The PDK used here is IHP SG13G2 with a modified .lib file: the timing, capacitance and power values were changed, while the .lef, .gds and wire RC files are unchanged. All results below are for the modified .lib, and differ from what the original PDK gives.

===== src/rtl/gpp_pkg.sv =====
// gpp_pkg: shared definitions for the register-transfer control path.
// Holds the instruction opcode and operand-select encodings seen on the
// decode interface, and the sequencer state type.
package gpp_pkg;

  localparam logic [2:0] OP_NOP = 3'd0;
  localparam logic [2:0] OP_LDR = 3'd1;
  localparam logic [2:0] OP_LDA = 3'd2;
  localparam logic [2:0] OP_ALU = 3'd3;
  localparam logic [2:0] OP_STR = 3'd4;

  localparam logic SEL_X = 1'b0;
  localparam logic SEL_Y = 1'b1;

  typedef enum logic [2:0] {
    S_IDLE      = 3'd0,
    S_WR_REG    = 3'd1,
    S_MEM_WAIT  = 3'd2,
    S_ACC_WR    = 3'd3,
    S_ALU_START = 3'd4,
    S_ALU_WAIT  = 3'd5,
    S_ALU_SAVE  = 3'd6,
    S_ST_WAIT   = 3'd7
  } seq_state_t;

endpackage


===== src/rtl/reg_access_sequencer_if.sv =====
// reg_access_sequencer_if: bundle of the sequencer's decode, register-bank,
// memory and ALU signals.
//   master : the sequencer (drives ready, strobes, requests, error pulses)
//   slave  : the surrounding decode / bank / memory / ALU side
interface reg_access_sequencer_if;
  logic       instr_valid;
  logic       instr_ready;
  logic [2:0] instr_op;
  logic       instr_sel;
  logic       reg_write_x;
  logic       reg_write_y;
  logic       reg_write_accumulator;
  logic       reg_read_x;
  logic       reg_read_y;
  logic       signal_save_after_alu;
  logic       mem_req;
  logic       mem_we;
  logic       mem_ack;
  logic       alu_start;
  logic       alu_done;
  logic       illegal_op;
  logic       timeout_err;

  modport master (
    input  instr_valid, instr_op, instr_sel, mem_ack, alu_done,
    output instr_ready, reg_write_x, reg_write_y, reg_write_accumulator,
           reg_read_x, reg_read_y, signal_save_after_alu,
           mem_req, mem_we, alu_start, illegal_op, timeout_err
  );

  modport slave (
    output instr_valid, instr_op, instr_sel, mem_ack, alu_done,
    input  instr_ready, reg_write_x, reg_write_y, reg_write_accumulator,
           reg_read_x, reg_read_y, signal_save_after_alu,
           mem_req, mem_we, alu_start, illegal_op, timeout_err
  );
endinterface


===== src/rtl/reg_access_sequencer_handshake_timeout_counter.sv =====
// handshake_timeout_counter: 8-bit wait counter shared by all handshake
// wait states.
//   clk, rst : clock, asynchronous active-low reset
//   clear    : synchronous clear (takes priority over enable)
//   enable   : count up by one
//   limit    : abort threshold in wait cycles (1..255)
//   expire   : this is the last permitted wait cycle; if the response is
//              still absent on this edge, the count would reach limit
module handshake_timeout_counter (
  input  logic       clk,
  input  logic       rst,
  input  logic       clear,
  input  logic       enable,
  input  logic [7:0] limit,
  output logic       expire
);
  logic [7:0] count;

  always_ff @(posedge clk or negedge rst) begin
    if (!rst) begin
      count <= '0;
    end else if (clear) begin
      count <= '0;
    end else if (enable) begin
      count <= count + 8'd1;
    end
  end

  assign expire = (count == (limit - 8'd1));
endmodule


===== src/rtl/reg_access_sequencer.sv =====
// reg_access_sequencer: accepts one register-transfer instruction at a time
// and sequences register-bank strobes plus memory/ALU handshakes, aborting
// any handshake that exceeds TIMEOUT_CYCLES wait cycles.
//   clk, rst : clock, asynchronous active-low reset
//   bus      : decode / bank / memory / ALU signals (master side)
module reg_access_sequencer
  import gpp_pkg::*;
#(
  parameter int unsigned TIMEOUT_CYCLES = 255
) (
  input  logic                   clk,
  input  logic                   rst,
  reg_access_sequencer_if.master bus
);
  seq_state_t state;
  logic [2:0] op_q;
  logic       sel_q;
  logic       illegal_q;
  logic       timeout_q;
  logic       in_wait;
  logic       resp;
  logic       expire;

  assign in_wait = (state == S_MEM_WAIT) || (state == S_ALU_WAIT) ||
                   (state == S_ST_WAIT);
  assign resp    = (state == S_ALU_WAIT) ? bus.alu_done : bus.mem_ack;

  // Holding the counter clear outside the wait states is equivalent to
  // clearing it on entry, since every wait state is entered from a non-wait one.
  handshake_timeout_counter u_timeout (
    .clk    (clk),
    .rst    (rst),
    .clear  (!in_wait),
    .enable (in_wait && !resp),
    .limit  (8'(TIMEOUT_CYCLES)),
    .expire (expire)
  );

  always_ff @(posedge clk or negedge rst) begin
    if (!rst) begin
      state     <= S_IDLE;
      op_q      <= '0;
      sel_q     <= '0;
      illegal_q <= 1'b0;
      timeout_q <= 1'b0;
    end else begin
      illegal_q <= 1'b0;
      timeout_q <= 1'b0;
      case (state)
        S_IDLE: begin
          if (bus.instr_valid) begin
            op_q  <= bus.instr_op;
            sel_q <= bus.instr_sel;
            case (bus.instr_op)
              OP_NOP:  state <= S_IDLE;
              OP_LDR:  state <= S_WR_REG;
              OP_LDA:  state <= S_MEM_WAIT;
              OP_ALU:  state <= S_ALU_START;
              OP_STR:  state <= S_ST_WAIT;
              default: illegal_q <= 1'b1;
            endcase
          end
        end
        S_WR_REG:    state <= S_IDLE;
        S_ACC_WR:    state <= S_IDLE;
        S_ALU_START: state <= S_ALU_WAIT;
        S_ALU_SAVE:  state <= S_IDLE;
        S_MEM_WAIT: begin
          if (bus.mem_ack) begin
            state <= S_ACC_WR;
          end else if (expire) begin
            state     <= S_IDLE;
            timeout_q <= 1'b1;
          end
        end
        S_ALU_WAIT: begin
          if (bus.alu_done) begin
            state <= S_ALU_SAVE;
          end else if (expire) begin
            state     <= S_IDLE;
            timeout_q <= 1'b1;
          end
        end
        S_ST_WAIT: begin
          if (bus.mem_ack) begin
            state <= S_IDLE;
          end else if (expire) begin
            state     <= S_IDLE;
            timeout_q <= 1'b1;
          end
        end
        default: state <= S_IDLE;
      endcase
    end
  end

  logic rdy, wx, wy, wacc, rx, ry, save, mreq, mwe, astart;

  always_comb begin
    rdy    = 1'b0;
    wx     = 1'b0;
    wy     = 1'b0;
    wacc   = 1'b0;
    rx     = 1'b0;
    ry     = 1'b0;
    save   = 1'b0;
    mreq   = 1'b0;
    astart = 1'b0;
    case (state)
      S_IDLE:      rdy = 1'b1;
      S_WR_REG: begin
        wx = (sel_q == SEL_X);
        wy = (sel_q == SEL_Y);
      end
      S_MEM_WAIT:  mreq = 1'b1;
      S_ACC_WR:    wacc = 1'b1;
      S_ALU_START: begin
        rx     = (sel_q == SEL_X);
        ry     = (sel_q == SEL_Y);
        astart = 1'b1;
      end
      S_ALU_WAIT: begin
        rx = (sel_q == SEL_X);
        ry = (sel_q == SEL_Y);
      end
      S_ALU_SAVE: begin
        rx   = (sel_q == SEL_X);
        ry   = (sel_q == SEL_Y);
        save = 1'b1;
      end
      S_ST_WAIT: begin
        rx   = (sel_q == SEL_X);
        ry   = (sel_q == SEL_Y);
        mreq = 1'b1;
      end
      default: rdy = 1'b0;
    endcase
    // Only a store reaches a memory wait with a STR opcode latched.
    mwe = mreq && (op_q == OP_STR);
  end

  assign bus.instr_ready           = rdy;
  assign bus.reg_write_x           = wx;
  assign bus.reg_write_y           = wy;
  assign bus.reg_write_accumulator = wacc;
  assign bus.reg_read_x            = rx;
  assign bus.reg_read_y            = ry;
  assign bus.signal_save_after_alu = save;
  assign bus.mem_req               = mreq;
  assign bus.mem_we                = mwe;
  assign bus.alu_start             = astart;
  assign bus.illegal_op            = illegal_q;
  assign bus.timeout_err           = timeout_q;
endmodule


===== src/flat_wrapper.sv =====
// flat-port wrapper written by rule: the top's interface ports become plain ports
module reg_access_sequencer_flat import gpp_pkg::*;
#(
  parameter int unsigned TIMEOUT_CYCLES = 255
)
  (clk, rst, bus_instr_valid, bus_instr_op, bus_instr_sel, bus_mem_ack, bus_alu_done, bus_instr_ready, bus_reg_write_x, bus_reg_write_y, bus_reg_write_accumulator, bus_reg_read_x, bus_reg_read_y, bus_signal_save_after_alu, bus_mem_req, bus_mem_we, bus_alu_start, bus_illegal_op, bus_timeout_err);
  reg_access_sequencer_if bus_i ();
  input  logic clk;
  input  logic rst;
  input wire logic [$bits(bus_i.instr_valid)-1:0] bus_instr_valid;
  input wire logic [$bits(bus_i.instr_op)-1:0] bus_instr_op;
  input wire logic [$bits(bus_i.instr_sel)-1:0] bus_instr_sel;
  input wire logic [$bits(bus_i.mem_ack)-1:0] bus_mem_ack;
  input wire logic [$bits(bus_i.alu_done)-1:0] bus_alu_done;
  output wire logic [$bits(bus_i.instr_ready)-1:0] bus_instr_ready;
  output wire logic [$bits(bus_i.reg_write_x)-1:0] bus_reg_write_x;
  output wire logic [$bits(bus_i.reg_write_y)-1:0] bus_reg_write_y;
  output wire logic [$bits(bus_i.reg_write_accumulator)-1:0] bus_reg_write_accumulator;
  output wire logic [$bits(bus_i.reg_read_x)-1:0] bus_reg_read_x;
  output wire logic [$bits(bus_i.reg_read_y)-1:0] bus_reg_read_y;
  output wire logic [$bits(bus_i.signal_save_after_alu)-1:0] bus_signal_save_after_alu;
  output wire logic [$bits(bus_i.mem_req)-1:0] bus_mem_req;
  output wire logic [$bits(bus_i.mem_we)-1:0] bus_mem_we;
  output wire logic [$bits(bus_i.alu_start)-1:0] bus_alu_start;
  output wire logic [$bits(bus_i.illegal_op)-1:0] bus_illegal_op;
  output wire logic [$bits(bus_i.timeout_err)-1:0] bus_timeout_err;
  assign bus_i.instr_valid = bus_instr_valid;
  assign bus_i.instr_op = bus_instr_op;
  assign bus_i.instr_sel = bus_instr_sel;
  assign bus_i.mem_ack = bus_mem_ack;
  assign bus_i.alu_done = bus_alu_done;
  assign bus_instr_ready = bus_i.instr_ready;
  assign bus_reg_write_x = bus_i.reg_write_x;
  assign bus_reg_write_y = bus_i.reg_write_y;
  assign bus_reg_write_accumulator = bus_i.reg_write_accumulator;
  assign bus_reg_read_x = bus_i.reg_read_x;
  assign bus_reg_read_y = bus_i.reg_read_y;
  assign bus_signal_save_after_alu = bus_i.signal_save_after_alu;
  assign bus_mem_req = bus_i.mem_req;
  assign bus_mem_we = bus_i.mem_we;
  assign bus_alu_start = bus_i.alu_start;
  assign bus_illegal_op = bus_i.illegal_op;
  assign bus_timeout_err = bus_i.timeout_err;
  reg_access_sequencer #(.TIMEOUT_CYCLES(TIMEOUT_CYCLES)) u_core (.clk(clk), .rst(rst), .bus(bus_i));
endmodule

===== config.mk =====
export PLATFORM = ihp-sg13g2
export DESIGN_NAME = reg_access_sequencer_flat
export DESIGN_NICKNAME = d
export VERILOG_FILES = /design/src/rtl/gpp_pkg.sv /design/src/rtl/reg_access_sequencer_if.sv /design/src/rtl/reg_access_sequencer_handshake_timeout_counter.sv /design/src/rtl/reg_access_sequencer.sv /design/src/flat_wrapper.sv
export SDC_FILE = /design/constraint.sdc
export NUM_CORES = 1
export LEC_CHECK = 0
export ABC_AREA = 1
export ABC_CLOCK_PERIOD_IN_PS = 1350
export BUFFER_PORTS_ARGS = -buffer_cell sg13g2_buf_2
export CORE_MARGIN = 20
export CORE_UTILIZATION = 26
export CTS_CLUSTER_SIZE = 6
export DETAILED_ROUTE_END_ITERATION = 10
export LIB_FILES = /design/modified/sg13g2_stdcell_typ_1p20V_25C.lib
export PLACE_DENSITY = 0.43
export SETUP_SLACK_MARGIN = 0.5
export SYNTH_ARGS = -nofsm -noshare
export SYNTH_HDL_FRONTEND = slang
export SYNTH_SLANG_ARGS = --single-unit

===== constraint.sdc =====
create_clock -name clk -period 1.35 [get_ports clk]
set_clock_uncertainty 0.15 [all_clocks]
set_input_delay 0.0675 -clock clk [delete_from_list [all_inputs] [get_ports clk]]
set_output_delay 0.0675 -clock clk [all_outputs]
set_load 0.01 [all_outputs]

===== ihp-sg13g2_excerpts/config.mk =====
# Some lines of ihp-sg13g2/config.mk
# The design's config.mk overrides what is set with ?=.
export DONT_USE_CELLS += \
sg13g2_lgcp_1 \
sg13g2_sighold \
sg13g2_slgcp_1 \
sg13g2_dfrbp_2
export IO_PLACER_V ?= Metal2
export IO_PLACER_H ?= Metal3
export MIN_ROUTING_LAYER    ?= Metal2
export MAX_ROUTING_LAYER    ?= Metal5

===== ihp-sg13g2_excerpts/tech.lef =====
# Some lines of ihp-sg13g2/lef/sg13g2_tech.lef
LAYER Metal1
  TYPE ROUTING ;
  DIRECTION HORIZONTAL ;
  PITCH 0.42 ;
  WIDTH 0.16 ;
END Metal1
LAYER Metal2
  TYPE ROUTING ;
  DIRECTION VERTICAL ;
  PITCH 0.48 ;
  WIDTH 0.20 ;
END Metal2
LAYER Metal3
  TYPE ROUTING ;
  DIRECTION HORIZONTAL ;
  PITCH 0.42 ;
  WIDTH 0.20 ;
END Metal3
LAYER Metal4
  TYPE ROUTING ;
  DIRECTION VERTICAL ;
  PITCH 0.48 ;
  WIDTH 0.20 ;
END Metal4
LAYER Metal5
  TYPE ROUTING ;
  DIRECTION HORIZONTAL ;
  PITCH 0.42 ;
  WIDTH 0.20 ;
END Metal5
# Some lines of ihp-sg13g2/lef/sg13g2_stdcell.lef
SITE CoreSite
  CLASS CORE ;
  SIZE 0.48 BY 3.78 ;
END CoreSite

===== ihp-sg13g2_excerpts/setRC.tcl =====
# Some lines of ihp-sg13g2/setRC.tcl
# Resistance in kohm and capacitance in pF, per um of wire. Final timing uses extracted values instead.
set_layer_rc -layer Metal2 -resistance 2.53519E-03 -capacitance 1.69121E-04
set_layer_rc -layer Metal3 -resistance 1.54329E-03 -capacitance 1.82832E-04
set_layer_rc -layer Metal4 -resistance 6.31424E-04 -capacitance 1.66454E-04
set_layer_rc -layer Metal5 -resistance 6.84051E-04 -capacitance 8.57431E-05
set_wire_rc -signal -resistance 2.07259E-03 -capacitance 1.73072E-04
set_wire_rc -clock -resistance 2.48603E-03 -capacitance 1.44812E-04

===== ihp-sg13g2_excerpts/modified/cells.lib =====
/* modified .lib (not the original values) */
/* An excerpt, not the whole library; the values are the modified ones that the flow read. It holds,
   for a selection of cell families, the type with the most total area after synthesis of run 1.
   Some cells of the worst setup path after layout of run 1 are included. Some of that path's arcs
   have their delay table, with only the index points near the path's slews and loads. Where several
   tables fit an arc's edges, the slowest sets its delay; tables that set no delay on this path are
   left out. Further tables are examples, with their first few index points only. Other cells,
   attributes and tables are omitted. */
/* /design/modified/sg13g2_stdcell_typ_1p20V_25C.lib (modified) */
library (sg13g2_stdcell_typ_1p20V_25C) {
  delay_model : table_lookup;
  capacitive_load_unit (1,pf);
  leakage_power_unit : "1pW";
  time_unit : "1ns";
  voltage_unit : "1V";
  input_threshold_pct_fall : 50;
  input_threshold_pct_rise : 50;
  nom_voltage : 1.2;
  output_threshold_pct_fall : 50;
  output_threshold_pct_rise : 50;
  slew_lower_threshold_pct_fall : 20;
  slew_lower_threshold_pct_rise : 20;
  slew_upper_threshold_pct_fall : 80;
  slew_upper_threshold_pct_rise : 80;
  power_lut_template (POWER_7x7ds1) {
    variable_1 : input_transition_time;
    variable_2 : total_output_net_capacitance;
  }
  lu_table_template (TIMING_DELAY_7x7ds1) {
    variable_1 : input_net_transition;
    variable_2 : total_output_net_capacitance;
  }
  power_lut_template (passive_POWER_7x1ds1) {
    variable_1 : input_transition_time;
  }
  cell (sg13g2_a21oi_1) {
    area : 9.072;
    cell_leakage_power : 103.029;
    pin (Y) {
      direction : "output";
      function : "!((A1*A2)+B1)";
      internal_power () {
        related_pin : "B1";
        rise_power (POWER_7x7ds1) {
          index_1 ("0.0186, 0.0966, 0.174");
          index_2 ("0.001, 0.0234");
          values ( \
            "0.00339536, 0.00407281", \
            "0.00330536, 0.00369602", \
            "0.00353852, 0.00358012" \
          );
        }
      }
    }
    pin (A1) {
      direction : "input";
      capacitance : 0.0036167;
    }
    pin (A2) {
      direction : "input";
      capacitance : 0.00365939;
    }
    pin (B1) {
      direction : "input";
      capacitance : 0.00345395;
    }
  }
  cell (sg13g2_a21oi_2) {
    area : 14.5152;
    pin (Y) {
      direction : "output";
      function : "!((A1*A2)+B1)";
      timing () {
        related_pin : "B1";
        timing_sense : negative_unate;
        timing_type : combinational;
        when : "(A1 * !A2)";
        cell_rise (TIMING_DELAY_7x7ds1) {
          index_1 ("0.0186, 0.0966, 0.174");
          index_2 ("0.001, 0.0468");
          values ( \
            "0.0401992, 0.177198", \
            "0.0660543, 0.212434", \
            "0.0811689, 0.246335" \
          );
        }
      }
    }
    pin (A1) {
      direction : "input";
      capacitance : 0.00697565;
    }
    pin (A2) {
      direction : "input";
      capacitance : 0.00729634;
    }
    pin (B1) {
      direction : "input";
      capacitance : 0.00676813;
    }
  }
  cell (sg13g2_and3_1) {
    area : 12.7008;
    cell_leakage_power : 111.463;
    pin (X) {
      direction : "output";
      function : "(A*B*C)";
    }
    pin (A) {
      direction : "input";
      capacitance : 0.00286536;
    }
    pin (B) {
      direction : "input";
      capacitance : 0.00284128;
    }
    pin (C) {
      direction : "input";
      capacitance : 0.0028504;
    }
  }
  cell (sg13g2_and4_1) {
    area : 14.5152;
    pin (X) {
      direction : "output";
      function : "(A*B*C*D)";
      timing () {
        related_pin : "B";
        timing_sense : positive_unate;
        timing_type : combinational;
        cell_fall (TIMING_DELAY_7x7ds1) {
          index_1 ("0.0186, 0.0966");
          index_2 ("0.001, 0.0234, 0.039");
          values ( \
            "0.0545313, 0.100096, 0.127707", \
            "0.0841595, 0.130531, 0.158295" \
          );
        }
      }
    }
    pin (A) {
      direction : "input";
      capacitance : 0.00267784;
    }
    pin (B) {
      direction : "input";
      capacitance : 0.00282024;
    }
    pin (C) {
      direction : "input";
      capacitance : 0.00281504;
    }
    pin (D) {
      direction : "input";
      capacitance : 0.00282404;
    }
  }
  cell (sg13g2_buf_8) {
    area : 23.5872;
    pin (X) {
      direction : "output";
      function : "A";
      timing () {
        related_pin : "A";
        timing_sense : positive_unate;
        timing_type : combinational;
        cell_fall (TIMING_DELAY_7x7ds1) {
          index_1 ("0.0186, 0.0966, 0.174");
          index_2 ("0.001, 0.1872");
          values ( \
            "0.0769098, 0.156872", \
            "0.122242, 0.20368", \
            "0.152423, 0.236502" \
          );
        }
      }
    }
    pin (A) {
      direction : "input";
      capacitance : 0.00942236;
    }
  }
  cell (sg13g2_dfrbpq_1) {
    area : 48.9888;
    cell_leakage_power : 571.778;
    pin (Q) {
      direction : "output";
      function : "IQ";
    }
    pin (CLK) {
      direction : "input";
      capacitance : 0.00371137;
      internal_power () {
        rise_power (passive_POWER_7x1ds1) {
          index_1 ("0.0186, 0.0966, 0.174");
          values ( \
            "0.0134771, 0.0130058, 0.013038" \
          );
        }
      }
    }
    pin (D) {
      direction : "input";
      capacitance : 0.00190229;
    }
    pin (RESET_B) {
      direction : "input";
      capacitance : 0.00681612;
    }
    ff (IQ,IQN) {
      clear : "RESET_B'";
      clocked_on : "CLK";
      next_state : "D";
    }
  }
  cell (sg13g2_dfrbpq_2) {
    area : 50.8032;
    pin (Q) {
      direction : "output";
      function : "IQ";
      timing () {
        related_pin : "CLK";
        timing_sense : non_unate;
        timing_type : rising_edge;
        cell_fall (TIMING_DELAY_7x7ds1) {
          index_1 ("0.0186, 0.0966, 0.174");
          index_2 ("0.001, 0.0468");
          values ( \
            "0.151784, 0.208544", \
            "0.185979, 0.242673", \
            "0.209016, 0.265705" \
          );
        }
      }
    }
    pin (CLK) {
      direction : "input";
      capacitance : 0.00372394;
    }
    pin (D) {
      direction : "input";
      capacitance : 0.0019072;
    }
    pin (RESET_B) {
      direction : "input";
      capacitance : 0.00687516;
    }
    ff (IQ,IQN) {
      clear : "RESET_B'";
      clocked_on : "CLK";
      next_state : "D";
    }
  }
  cell (sg13g2_inv_1) {
    area : 5.4432;
    cell_leakage_power : 86.3144;
    pin (Y) {
      direction : "output";
      function : "!(A)";
    }
    pin (A) {
      direction : "input";
      capacitance : 0.00318287;
    }
  }
  cell (sg13g2_inv_4) {
    area : 10.8864;
    pin (Y) {
      direction : "output";
      function : "!(A)";
      timing () {
        related_pin : "A";
        timing_sense : negative_unate;
        timing_type : combinational;
        cell_fall (TIMING_DELAY_7x7ds1) {
          index_1 ("0.0186, 0.0966, 0.174");
          index_2 ("0.001, 0.0936, 0.156");
          values ( \
            "0.012849, 0.0569703, 0.084485", \
            "0.0252644, 0.0929648, 0.122897", \
            "0.0315478, 0.119785, 0.15513" \
          );
        }
      }
    }
    pin (A) {
      direction : "input";
      capacitance : 0.0124554;
    }
  }
  cell (sg13g2_nand2_1) {
    area : 7.2576;
    cell_leakage_power : 59.3093;
    pin (Y) {
      direction : "output";
      function : "!(A*B)";
      timing () {
        related_pin : "A";
        timing_sense : negative_unate;
        timing_type : combinational;
        cell_rise (TIMING_DELAY_7x7ds1) {
          index_1 ("0.0186, 0.0966, 0.174");
          index_2 ("0.001, 0.0234, 0.039");
          values ( \
            "0.0302149, 0.115524, 0.173028", \
            "0.0581284, 0.172252, 0.231807", \
            "0.0720585, 0.2172, 0.283867" \
          );
        }
      }
    }
    pin (A) {
      direction : "input";
      capacitance : 0.00268391;
    }
    pin (B) {
      direction : "input";
      capacitance : 0.00276965;
    }
  }
  cell (sg13g2_nor2_1) {
    area : 7.2576;
    cell_leakage_power : 56.388;
    pin (Y) {
      direction : "output";
      function : "!(A+B)";
      internal_power () {
        related_pin : "B";
        rise_power (POWER_7x7ds1) {
          index_1 ("0.0186, 0.0966, 0.174");
          index_2 ("0.001, 0.0234");
          values ( \
            "0.00345672, 0.00410326", \
            "0.00332763, 0.00371129", \
            "0.00356609, 0.00367706" \
          );
        }
      }
    }
    pin (A) {
      direction : "input";
      capacitance : 0.00346638;
    }
    pin (B) {
      direction : "input";
      capacitance : 0.00332773;
    }
  }
  cell (sg13g2_nor2_2) {
    area : 10.8864;
    pin (Y) {
      direction : "output";
      function : "!(A+B)";
      timing () {
        related_pin : "B";
        timing_sense : negative_unate;
        timing_type : combinational;
        cell_rise (TIMING_DELAY_7x7ds1) {
          index_1 ("0.0186, 0.0966");
          index_2 ("0.001, 0.0234, 0.039");
          values ( \
            "0.034167, 0.109249, 0.159473", \
            "0.0567434, 0.146566, 0.197918" \
          );
        }
      }
    }
    pin (A) {
      direction : "input";
      capacitance : 0.00661578;
    }
    pin (B) {
      direction : "input";
      capacitance : 0.00638892;
    }
  }
  cell (sg13g2_nor3_2) {
    area : 16.3296;
    pin (Y) {
      direction : "output";
      function : "!(A+B+C)";
      timing () {
        related_pin : "C";
        timing_sense : negative_unate;
        timing_type : combinational;
        cell_rise (TIMING_DELAY_7x7ds1) {
          index_1 ("0.0186, 0.0966");
          index_2 ("0.001, 0.0468, 0.078");
          values ( \
            "0.0509277, 0.278879, 0.429835", \
            "0.0764801, 0.311123, 0.462868" \
          );
        }
      }
    }
    pin (A) {
      direction : "input";
      capacitance : 0.00656605;
    }
    pin (B) {
      direction : "input";
      capacitance : 0.00655705;
    }
    pin (C) {
      direction : "input";
      capacitance : 0.00635191;
    }
  }
  cell (sg13g2_o21ai_1) {
    area : 9.072;
    cell_leakage_power : 132.972;
    pin (Y) {
      direction : "output";
      function : "!((A1+A2)*B1)";
      timing () {
        related_pin : "A1";
        timing_sense : negative_unate;
        timing_type : combinational;
        cell_rise (TIMING_DELAY_7x7ds1) {
          index_1 ("0.0186, 0.0966, 0.174");
          index_2 ("0.001, 0.0234, 0.039");
          values ( \
            "0.0641678, 0.214682, 0.317745", \
            "0.0915344, 0.245791, 0.349125", \
            "0.109329, 0.272414, 0.376127" \
          );
        }
      }
    }
    pin (A1) {
      direction : "input";
      capacitance : 0.0030344;
    }
    pin (A2) {
      direction : "input";
      capacitance : 0.00300654;
    }
    pin (B1) {
      direction : "input";
      capacitance : 0.00288867;
    }
  }
  cell (sg13g2_xor2_1) {
    area : 14.5152;
    cell_leakage_power : 127.524;
    pin (X) {
      direction : "output";
      function : "(A^B)";
      timing () {
        related_pin : "A";
        timing_sense : non_unate;
        timing_type : combinational;
        cell_rise (TIMING_DELAY_7x7ds1) {
          index_1 ("0.0186, 0.0966");
          index_2 ("0.001, 0.0234, 0.039");
          values ( \
            "0.0657733, 0.213547, 0.314757", \
            "0.0978204, 0.250619, 0.352158" \
          );
        }
      }
    }
    pin (A) {
      direction : "input";
      capacitance : 0.00620489;
    }
    pin (B) {
      direction : "input";
      capacitance : 0.00554646;
    }
  }
}

(results with the modified .lib)
-- Use of the excerpt's cells after synthesis of run 1
- cells by type (library cell ; number ; area (um^2)):
    dfrbpq_1 ; 17 ; 832.8
    nor2_1 ; 19 ; 137.9
    a21oi_1 ; 14 ; 127.0
    inv_1 ; 19 ; 103.4
    nand2_1 ; 13 ; 94.3
    nor3_2 ; 5 ; 81.6
    o21ai_1 ; 9 ; 81.6
    nor2_2 ; 5 ; 54.4
    and3_1 ; 2 ; 25.4
    inv_4 ; 2 ; 21.8
    a21oi_2 ; 1 ; 14.5
    and4_1 ; 1 ; 14.5
    xor2_1 ; 1 ; 14.5
    types not in the excerpt (9) ; 22 ; 208.6
    all cells ; 130 ; 1812.5

-- Cell delays on the worst setup path of the routed design of run 1
Extracted parasitics: loads include the wires, and delays are computed at the effective capacitance, not at the whole load.
- path kind: flip-flop to flip-flop
- launch clock arrival: 0.2447 ns
- arcs (library cell ; arc ; edge in and out ; wire delay to the input (ns) ; input transition (ns) ; fanout ; output load (pF) ; cell delay (ns)):
    dfrbpq_2 ; CLK->Q ; rise->fall ; 0.0000 ; 0.0542 ; 4 ; 0.0304 ; 0.2033
    buf_1 ; A->X ; fall->fall ; 0.0003 ; 0.0537 ; 1 ; 0.0122 ; 0.1163
    buf_8 ; A->X ; fall->fall ; 0.0002 ; 0.0573 ; 3 ; 0.0144 ; 0.1052
    and4_1 ; B->X ; fall->fall ; 0.0001 ; 0.0271 ; 2 ; 0.0113 ; 0.0788
    a21oi_2 ; B1->Y ; fall->rise ; 0.0001 ; 0.0375 ; 1 ; 0.0104 ; 0.0750
    buf_8 ; A->X ; rise->rise ; 0.0001 ; 0.0690 ; 8 ; 0.0563 ; 0.1243
    inv_4 ; A->Y ; rise->fall ; 0.0008 ; 0.0506 ; 4 ; 0.0253 ; 0.0320
    nor2_2 ; B->Y ; fall->rise ; 0.0002 ; 0.0236 ; 2 ; 0.0126 ; 0.0748
    nor2_1 ; B->Y ; rise->fall ; 0.0001 ; 0.0759 ; 1 ; 0.0071 ; 0.0622
    nor3_2 ; C->Y ; fall->rise ; 0.0000 ; 0.0424 ; 1 ; 0.0038 ; 0.0728
- arrival time: 1.1914 ns
- required time: 1.3278 ns
- setup slack: 0.1364 ns

(results with the modified .lib)
==> qor.log, run 1 <==
[synth] leading area contributor after synthesis dfrbpq_1
[routing] Iteration-0 DRC Markers 31
[grt] antenna violations before repair 0
[sta] number of max-fanout violations in the final report 0
[job] Maximum Capacitance Violations 0
[sta] setup repair after global routing missed its margin true
[grt] total congestion overflow after global routing 0
[clock_tree] hold bufs inserted after CTS 6
[finish] final core utilization 42.5%
[routing] detailed-routing wirelength on Metal2 2.30 mm
[finish] fill cell count 427
[sta] shortest period the worst path allows 1.21 ns
[synth] Synth top area share 45.9%
[outcome] result of the run finished with violations
[synth] Synth Warn # 1
[grt] number of global-route vias before repair 1088
[sta] tightest hold margin -0.0779 ns
[clock_tree] CTS root buf buf_4
[synth] number of register bits inferred by synthesis 17
[floorplan] Die Ht 123 um
[synth] most common library cells after synthesis inv_1, nor2_1, dfrbpq_1
[sta] Final setup violation count 0
[synth] top flip-flop cell by instance count after synthesis dfrbpq_1
[clock_tree] clock-pin slew of the registers on the worst-case setup and hold paths 0.05 ns
[setup_path] peak fanout along the critical path 8
[finish] fraction of final layout cells with drive strength greater than 1 53.0%
[grt] largest net degree at the start of global routing 9
[setup_path] endpoint class of the critical path flop
[setup_path] crit start category flop
[synth] post-synthesis sequential area ratio 45.9%
[power] largest voltage drop on the vdd net 0.00966 V
[floorplan] well tap count 0
[grt] total routing usage reported by global routing 3.94%
[routing] average wire length per cell after detail routing 21.2 um
[finish] total number of nets in the final design 206
[synth] count of distinct cell types in the synthesized netlist 22
[power] Static Leakage 219 nW
[routing] routed wl Metal3 1.86 mm
[finish] area occupied by multi-input gates 980 um2
[routing] Remaining DRCs 0
[floorplan] die extent in x 123 um
[sta] Fmax 824 MHz
[floorplan] Total Die Area 15300 um2
[clock_tree] maximum number of buffers from clock root to sink 2
[power] power per cell area 1010 nW/um2
[grt] first-pass GRT wire length 6.67 mm
[finish] Sequential cell area 849 um2
[routing] Initial DRT Pass Iterations 4
[placed_design] routability-driven placement congestion ratio 0.513
[finish] # diodes 0
[floorplan] Starting Density 27.5%
[placed_design] Placed Instances 154
[setup_path] Crit Path Category flop to flop
[min_path] type of the most critical hold path input port to flop
[setup_path] flop2flop setup slack 0.14 ns
[floorplan] number of primary I/O pins 21
[setup_path] required time worst endpoint 1.33 ns
[synth] Cell Area, Synth 1810 um2
[floorplan] Std-Cell Core Area 6590 um2
[sta] final-report hold violation count 4
[synth] syn_nets 139
[routing] amount of wire on Metal4 after detailed routing 45 um
[synth] Mapped Cells 130
[routing] drt via density 5.34
[synth] Synth Area per Inst 13.9 um2
[setup_path] critical path arrival 1.19 ns
[clock_tree] H-tree levels 2
[placed_design] total half-perimeter wirelength after legalization and detailed placement 2.95 mm
[clock_tree] clock latency of the later-clocked register in the worst-skew pair 0.25 ns
[floorplan] # rows 21
[clock_tree] clock sink count 17
[sta] share of the clock period used by the worst path after layout 89.9%
[routing] Routed Antenna Nets 0
[clock_tree] Inserted Clock Buffers 5
[clock_tree] CTS tree built
[placed_design] count of input and output buffers 20
[finish] Area Growth Syn to Fin 54.5%
[outcome] violations in the final reports hold timing
[synth] cell types with the largest area share after synthesis dfrbpq_1, nor2_1, a21oi_1
[finish] non-filler cells, final 198
[routing] final wirelength 4.21 mm
[sta] TNS Setup 0 ns
[sta] pin slew with the least headroom to its limit 0.198 ns
[sta] final number of max-transition violations 0
[routing] routed vias 1058
[sta] worst max-slew margin expressed relative to the limit 92.1%
==> cells by family (layout without fill, tap and decap cells) <==
kind of cell,Yosys count,count (layout),synth area share [%]
AND/OR/NAND/NOR,64,64,32.6
AO/OA/AOI/OAI,25,25,12.9
buffers and inverters,23,91,7.71
flip-flops,17,17,45.9
XOR/XNOR,1,1,0.801
==> cells in the final DEF, fill, tap and decap left out, types with 2 or more instances in the layout <==
cell type and count:
dfrbpq_1 8, inv_1 13, buf_8 7, buf_1 19, nor4_2 3, and3_1 2
a21oi_1 9, buf_2 26, nor2b_1 2, and2_2 2, inv_4 4, nand2_2 11
a21oi_2 6, dlygate4sd3_1 6, nand3_1 3, nor2_1 10, nor2_2 14, nor3_2 6
inv_2 6, buf_4 9, nor3_1 4, nand2_1 4, dfrbpq_2 9, o21ai_1 9
==> critical path: stages (launching register included) <==
cell and delay [ns]:
dfrbpq_2 0.20, buf_1 0.12, buf_8 0.11, and4_1 0.08, a21oi_2 0.07, buf_8 0.12
inv_4 0.03, nor2_2 0.07, nor2_1 0.06, nor3_2 0.07
==> sequential cells by signal, indices dropped and copies added, names as in the netlist <==
register	cells
u_core.sel_q	1
u_core.op_q	3
u_core.state	3
u_core.u_timeout.count	8
u_core.bus.timeout_err	1
u_core.bus.illegal_op	1
==> layout make-up <==
cell class / count / area share, %
Inverter: 23 / 5.64
Timing Repair Buffer: 60 / 24.9
Sequential cell: 17 / 30.3
Clock buffer: 8 / 4.15
Multi-Input combinational cell: 90 / 35.0
==> power breakdown <==
group | internal (mW) | switching (mW) | total (mW)
clock | 0.349 | 0.153 | 0.502
sequential | 1.03 | 0.0810 | 1.11
combinational | 0.766 | 0.445 | 1.21
total | 2.15 | 0.679 | 2.83
==> layer usage <==
metal   GRT usage, %  vias up  share of wire, %
Metal1             -      578                 -
Metal2          9.79      463                55
Metal3          6.37       17                44
Metal4             0        0               1.1
Metal5             0        -                 0
==> metrics by stage <==
step	hold slack [ns]	setup WS (ns)	cell area [um2]	power [mW]
2_1_floorplan	0.00578	0.262	1840	1.50
3_3_place_gp	0.105	0.116	2060	1.73
3_5_place_dp	0.112	0.116	2060	1.73
4_1_cts	-0.0865	0.123	2740	2.78
5_1_grt	-0.0828	0.0638	2800	2.93
6_report	-0.0779	0.136	2800	2.83
==> final timing paths <==
| kind | from | endpoint | cells after the start |
|---|---|---|---|
| worst max-delay path | u_core.state[2] | u_core.u_timeout.count[4] | 9 |
| worst min-delay path | bus_instr_valid | u_core.state[0] | 3 |
| worst max register to register | u_core.state[2] | u_core.u_timeout.count[4] | 9 |
| worst min register to register | u_core.op_q[2] | u_core.op_q[2] | 2 |
| max in group asynchronous | rst | u_core.sel_q | 2 |
| min in group asynchronous | rst | u_core.u_timeout.count[1] | 2 |
==> repair_timing <==
item,CTS,global route
pin swaps,19,6
cloned,0,0
gates resized for setup,49,4
setup endpoints to repair,27,27
hold endpoints to repair,10,4
setup buffers,24,6
No activity file was read; power rests on OpenSTA's default activity.
==> run 2, diff against run 1 <==
--- a/config.mk
+++ b/config.mk
@@ -13,7 +13,7 @@
 export CTS_CLUSTER_SIZE = 6
 export DETAILED_ROUTE_END_ITERATION = 10
 export LIB_FILES = /design/modified/sg13g2_stdcell_typ_1p20V_25C.lib
-export PLACE_DENSITY = 0.43
+export PLACE_DENSITY = 0.53
 export SETUP_SLACK_MARGIN = 0.5
 export SYNTH_ARGS = -nofsm -noshare
 export SYNTH_HDL_FRONTEND = slang
(results with the modified .lib)
==> qor.log, run 2 (synthesized netlist as in run 1, its figures left out) <==
[floorplan] die extent in x 123 um [unchanged]
[clock_tree] CTS tree built
[sta] worst max-slew margin expressed relative to the limit 85.9% [-6.2 points]
[sta] shortest period the worst path allows 1.19 ns [-0.0248 ns]
[setup_path] endpoint of the worst register-to-register path u_core.state[0]
[routing] Remaining DRCs 0 [unchanged]
[clock_tree] clock latency of the later-clocked register in the worst-skew pair 0.24 ns [about the same]
[floorplan] Std-Cell Core Area 6590 um2 [unchanged]
[routing] Iteration-0 DRC Markers 35 [+13%]
[setup_path] Largest delay share family, worst path buffers and inverters
[finish] fraction of final layout cells with drive strength greater than 1 45.7% [-7.3 points]
[sta] share of the clock period used by the worst path after layout 88.1% [-1.8 points]
[setup_path] max incr delay on CP 0.22 ns [+0.02 ns]
[routing] final wirelength 4.22 mm [+0.40%]
[floorplan] # rows 21 [unchanged]
[setup_path] endpoint class of the critical path flop
[sta] final number of max-transition violations 0 [unchanged]
[sta] TNS Setup 0 ns [unchanged]
[routing] Top Metal Used Metal4
[finish] # diodes 0 [unchanged]
[finish] max reg flops 8 [unchanged]
[grt] first-pass GRT wire length 6.32 mm [-5.3%]
[finish] total number of nets in the final design 207 [+0.49%]
[power] Static Leakage 223 nW [+1.7%]
[sta] setup repair after global routing missed its margin true
[finish] most common cell after layout, fill and taps aside buf_2
[placed_design] count of input and output buffers 20 [unchanged]
[grt] antenna violations before repair 0 [unchanged]
[clock_tree] clock sink count 17 [unchanged]
[clock_tree] maximum number of buffers from clock root to sink 2 [unchanged]
[grt] largest net degree at the start of global routing 9 [unchanged]
[power] largest voltage drop on the vdd net 0.0234 V [+140%]
[routing] Initial DRT Pass Iterations 4 [unchanged]
[grt] total routing usage reported by global routing 3.75% [-0.19 points]
[outcome] result of the run finished with violations
[finish] Area Growth Syn to Fin 49.0%
[setup_path] required time worst endpoint 1.32 ns [about the same]
[routing] routed vias 1078 [+1.9%]
[routing] average wire length per cell after detail routing 21.2 um [-0.10%]
[setup_path] Crit Path Category flop to flop
[floorplan] number of primary I/O pins 21 [unchanged]
[min_path] Hold Path Depth 4 [+1]
[floorplan] well tap count 0 [unchanged]
[placed_design] routability-driven placement congestion ratio 0.535 [+4.3%]
[clock_tree] CTS root buf buf_4
[floorplan] Starting Density 27.5% [unchanged]
[sta] pin slew with the least headroom to its limit 0.354 ns [+0.155 ns]
[setup_path] ordered cell list for the critical path inv_4 -> nor3_2 -> buf_1 -> nand4_1 -> buf_2 -> a21oi_1
[floorplan] Die Ht 123 um [unchanged]
[setup_path] startpoint of the worst-slack reg-to-reg timing path u_core.state[1]
[finish] top library cells by usage in the layout, fill and taps aside buf_2, buf_1, inv_1
[setup_path] flop2flop setup slack 0.16 ns [+0.02 ns]
[clock_tree] hold bufs inserted after CTS 7 [+1]
[floorplan] Total Die Area 15300 um2 [unchanged]
[routing] drt via density 5.42 [+1.4%]
[setup_path] crit start category flop
[sta] post-route setup slack 0.161 ns [+0.0248 ns]
[setup_path] critical path arrival 1.16 ns [-0.03 ns]
[min_path] Hold Startpoint bus_alu_done
[sta] Fmax 841 MHz [+2.1%]
[routing] Routed Antenna Nets 0 [unchanged]
[setup_path] Critical-path top delay cell dfrbpq_2
[sta] final-report hold violation count 2 [-2]
[min_path] type of the most critical hold path input port to flop
[placed_design] pre-CTS setup slack 0.119 ns [+0.00317 ns]
[setup_path] peak fanout along the critical path 5 [-3]
[routing] detailed-routing wirelength on Metal2 2.38 mm [+3.4%]
[sta] number of max-fanout violations in the final report 0 [unchanged]
[routing] amount of wire on Metal4 after detailed routing 96 um [+110%]
[sta] Final setup violation count 0 [unchanged]
[clock_tree] clock-pin slew of the registers on the worst-case setup and hold paths 0.06 ns [about the same]
[grt] number of global-route vias before repair 1090 [+0.18%]
[placed_design] total half-perimeter wirelength after legalization and detailed placement 2.87 mm [-2.6%]
[grt] total congestion overflow after global routing 0 [unchanged]
[job] Maximum Capacitance Violations 0 [unchanged]
[clock_tree] Inserted Clock Buffers 5 [unchanged]
[min_path] endpoint with the worst hold slack u_core.bus.timeout_err
[finish] top flop regs u_core.u_timeout.count (8), u_core.op_q (3), u_core.state (3)
[setup_path] worst path buffer plus inverter count 3 [-1]
[clock_tree] H-tree levels 2 [unchanged]
[power] Power, Total 2.59 mW [-8.4%]
[setup_path] number of cells traversed by the worst register-to-register path 6 [-3]
[outcome] violations in the final reports hold timing
[power] power per cell area 958 nW/um2 [-5.1%]
[sta] tightest hold margin -0.0312 ns [+0.0467 ns]
[routing] routed wl Metal3 1.75 mm [-6.0%]
[finish] register with the highest flop count u_core.u_timeout.count
## run 2: timing repair
item                       4_1_cts  5_1_grt
pin swaps                       16       11
setup buffers                   24        7
resized for setup               22       17
setup endpoints to repair       27       27
hold endpoints to repair        10        4
## run 2: per-stage QoR
step,instance area [um2],util [%],std cells
after floorplan,1840,-,130
after global placement,2050,31.0,153
after detailed placement,2050,31.0,153
after CTS,2590,39.2,192
after global routing,2700,41.0,199
final,2700,41.0,199
## run 2: worst max path at each step
| stage | from | end | slack, ns | cells after the start |
|---|---|---|---|---|
| floorplan | u_core.state[0] | u_core.u_timeout.count[4] | 0.26 | 8 |
| global placement | u_core.state[2] | u_core.u_timeout.count[4] | 0.12 | 8 |
| detailed placement | u_core.state[2] | u_core.u_timeout.count[4] | 0.12 | 8 |
| CTS | u_core.state[0] | bus_mem_we | 0.13 | 5 |
| global route | u_core.state[1] | u_core.state[0] | 0.09 | 6 |
| finish | u_core.state[1] | u_core.state[0] | 0.16 | 6 |
## run 2: layout make-up
type	instances	area (um2)
fill	430	3890
clock buffer	8	116
timing repair buffer	61	610
multi-input combinational	90	971
inverter	23	161
sequential	17	844
## run 2: layer usage
layer / track usage, % / vias to the layer above
Metal1: - / 575
Metal2: 9.64 / 487
Metal3: 5.82 / 16
Metal4: 0 / 0
Metal5: 0 / -
## run 2: power breakdown
group / internal [mW] / switching (mW)
clock network: 0.349 / 0.149
registers: 1.03 / 0.0745
logic: 0.551 / 0.434
total: 1.93 / 0.658
## run 2: worst register-to-register path: cells and delay by family (launching register included)
kind / cells / stage delay [ns]
buf+inv: 3 / 0.33
flops: 1 / 0.22
compound gates: 1 / 0.10
simple gates: 2 / 0.26
==> run 3, diff against run 2 <==
==> constraint.sdc (replaced) <==
create_clock -name clk -period 1.35 [get_ports clk]
set_clock_uncertainty 0.15 [all_clocks]
set_input_delay 0.27 -clock clk [delete_from_list [all_inputs] [get_ports clk]]
set_output_delay 0.27 -clock clk [all_outputs]
set_load 0.01 [all_outputs]
(results with the modified .lib)
==> qor.log, run 3 (synthesized netlist as in run 1, its figures left out) <==
[outcome] result of the run finished with violations
[outcome] violations in the final reports setup timing
[grt] number of global-route vias before repair 1020 [-6.4%]
[sta] post-route setup slack -0.0873 ns [-0.248 ns]
[sta] worst max-slew margin expressed relative to the limit 91.3% [+5.4 points]
[sta] pin slew with the least headroom to its limit 0.218 ns [-0.136 ns]
[setup_path] endpoint class of the critical path output pin
[power] largest voltage drop on the vdd net 0.0101 V [-57%]
[finish] fraction of final layout cells with drive strength greater than 1 41.4% [-4.4 points]
[routing] Routed Antenna Nets 0 [unchanged]
[power] power per cell area 1010 nW/um2 [+5.5%]
[setup_path] Largest delay share family, worst path buffers and inverters
[floorplan] Total Die Area 15300 um2 [unchanged]
[placed_design] count of input and output buffers 20 [unchanged]
[power] P_int 1.95 mW [+0.80%]
[routing] routed vias 1035 [-4.0%]
[grt] first-pass GRT wire length 6.06 mm [-4.1%]
[clock_tree] maximum number of buffers from clock root to sink 2 [unchanged]
[min_path] type of the most critical hold path input port to flop
[finish] total number of nets in the final design 199 [-3.9%]
[floorplan] Starting Density 27.5% [unchanged]
[power] fraction of power consumed by sequential logic 42.6% [about the same]
[routing] Initial DRT Pass Iterations 4 [unchanged]
[grt] total routing usage reported by global routing 3.61% [-0.14 points]
[clock_tree] Inserted Clock Buffers 5 [unchanged]
[grt] total congestion overflow after global routing 0 [unchanged]
[setup_path] max incr delay on CP 0.21 ns [about the same]
[floorplan] die extent in x 123 um [unchanged]
[clock_tree] clock latency of the later-clocked register in the worst-skew pair 0.24 ns [about the same]
[finish] max reg flops 8 [unchanged]
[finish] # diodes 0 [unchanged]
[sta] tightest hold margin 0.0676 ns [+0.0988 ns]
[floorplan] number of primary I/O pins 21 [unchanged]
[sta] Fmax 696 MHz [-17%]
[sta] Final setup violation count 12 [+12]
[sta] final number of max-transition violations 0 [unchanged]
[routing] Remaining DRCs 0 [unchanged]
[placed_design] Placed Instances 153 [unchanged]
[setup_path] worst path buffer plus inverter count 3 [unchanged]
[routing] average wire length per cell after detail routing 20.7 um [-2.3%]
[setup_path] critical path arrival 1.02 ns [-0.14 ns]
[sta] final-report hold violation count 0 [-2]
[sta] share of the clock period used by the worst path after layout 106% [+18 points]
[grt] largest net degree at the start of global routing 9 [unchanged]
[setup_path] ordered cell list for the critical path buf_1 -> buf_8 -> nor4_2 -> buf_2
[floorplan] # rows 21 [unchanged]
[sta] setup repair after global routing missed its margin true
[power] portion of total power attributed to combinational logic 37.9% [about the same]
[sta] shortest period the worst path allows 1.44 ns [+0.248 ns]
[sta] number of max-fanout violations in the final report 0 [unchanged]
[clock_tree] clock sink count 17 [unchanged]
[setup_path] Crit Path Category flop to output pin
[finish] register with the highest flop count u_core.u_timeout.count
[routing] final wirelength 3.96 mm [-6.3%]
[setup_path] peak fanout along the critical path 5 [unchanged]
[clock_tree] hold bufs inserted after CTS 0 [-7]
[power] fraction of power spent switching nets 24.7% [-0.74 points]
[power] clock network fraction of design power 19.4% [about the same]
[power] Sw Pwr 0.638 mW [-3.1%]
[power] Static Leakage 229 nW [+3.1%]
[finish] most common cell after layout, fill and taps aside buf_2
[placed_design] total half-perimeter wirelength after legalization and detailed placement 2.75 mm [-4.2%]
[placed_design] routability-driven placement congestion ratio 0.537 [+0.30%]
[setup_path] Critical-path top delay cell dfrbpq_2
[clock_tree] CTS root buf buf_4
[routing] drt via density 5.42 [about the same]
[clock_tree] CTS tree built
[finish] non-filler cells, final 191 [-4.0%]
[finish] top library cells by usage in the layout, fill and taps aside buf_2, buf_1, inv_1
[finish] fill cell count 424 [-1.4%]
[grt] antenna violations before repair 0 [unchanged]
[clock_tree] clock-pin slew of the registers on the worst-case setup and hold paths 0.06 ns [about the same]
[floorplan] Std-Cell Core Area 6590 um2 [unchanged]
[finish] Area Growth Syn to Fin 41.0%
[routing] Iteration-0 DRC Markers 40 [+14%]
[job] Maximum Capacitance Violations 0 [unchanged]
[floorplan] Die Ht 123 um [unchanged]
[finish] top flop regs u_core.u_timeout.count (8), u_core.op_q (3), u_core.state (3)
[setup_path] required time worst endpoint 0.93 ns [-0.39 ns]
[clock_tree] H-tree levels 2 [unchanged]
[setup_path] crit start category flop
[floorplan] well tap count 0 [unchanged]
-- run 3: cell types whose count changed in the layout (fill, tap and decap cells not counted), moves of 2 or more --
cell | before | now
buf_1 | 24 | 22
buf_2 | 26 | 24
buf_8 | 3 | 5
dfrbpq_1 | 11 | 13
dfrbpq_2 | 6 | 4
dlygate4sd3_1 | 7 | 0
inv_1 | 15 | 17
nand2_1 | 6 | 9
nand2_2 | 9 | 6
nor2_1 | 12 | 14
nor2_2 | 12 | 10
nor3_1 | 2 | 5
nor3_2 | 8 | 5
-- run 3: power by group through the flow --
stage	clock (mW)	combinational, mW	sequential (mW)
after CTS	0.511	0.848	1.10
after global routing	0.536	1.05	1.11
after floorplan	0	0.395	1.10
after global placement	0	0.592	1.11
final	0.502	0.980	1.10
after detailed placement	0	0.589	1.12
-- run 3: layer usage --
layer   track usage, %  vias up  routed length, um
Metal1               -      561                  -
Metal3            5.84       25               1730
Metal2            8.97      449               2080
Metal5               0        -                  0
Metal4               0        0                144
-- run 3: layout make-up --
cell class	count	area, um2	share of cell area [%]
Timing Repair Buffer	53	524	20.5
Clock buffer	8	116	4.54
Multi-Input combinational cell	90	929	36.3
Sequential cell	17	840	32.9
Inverter	23	147	5.75
-- run 3: timing repair --
action                     CTS  global route
setup buffers               23             7
setup endpoints to repair   29            29
gates resized for setup     18             8
pin swaps                    9            11
-- run 3: worst register-to-register path, stage delays in order (launching register included) --
cell and delay, ns:
dfrbpq_2 0.22, inv_4 0.03, buf_1 0.09, buf_8 0.11, nor3_2 0.13, inv_2 0.06, a21oi_2 0.20, inv_4 0.05
buf_1 0.09, o21ai_1 0.11, nor2_2 0.06
-- run 3: per-stage QoR --
step                      TNS [ns]  power [mW]  util [%]  worst slack [ns]  cell area, um2
after CTS                  -0.0503        2.46      37.2           -0.0409            2450
after global placement           0        1.70      31.1             0.157            2050
after detailed placement         0        1.71      31.1             0.136            2050
final                       -0.467        2.58      38.8           -0.0873            2560
after global routing         -1.35        2.70      38.8            -0.138            2560
after floorplan                  0        1.50         -             0.262            1840
-- run 3: worst paths after layout --
| path | slack [ns] | to | cells past startpoint | from |
|---|---|---|---|---|
| hold / removal | 0.07 | u_core.sel_q | 3 | bus_instr_sel |
| max in group asynchronous | 0.65 | u_core.u_timeout.count[6] | 2 | rst |
| setup / recovery | -0.09 | bus_reg_write_x | 4 | u_core.state[2] |
| setup reg to reg | -0.07 | u_core.u_timeout.count[6] | 10 | u_core.state[2] |
| hold reg to reg | 0.14 | u_core.u_timeout.count[2] | 2 | u_core.u_timeout.count[2] |
| min in group asynchronous | 0.11 | u_core.state[0] | 1 | rst |
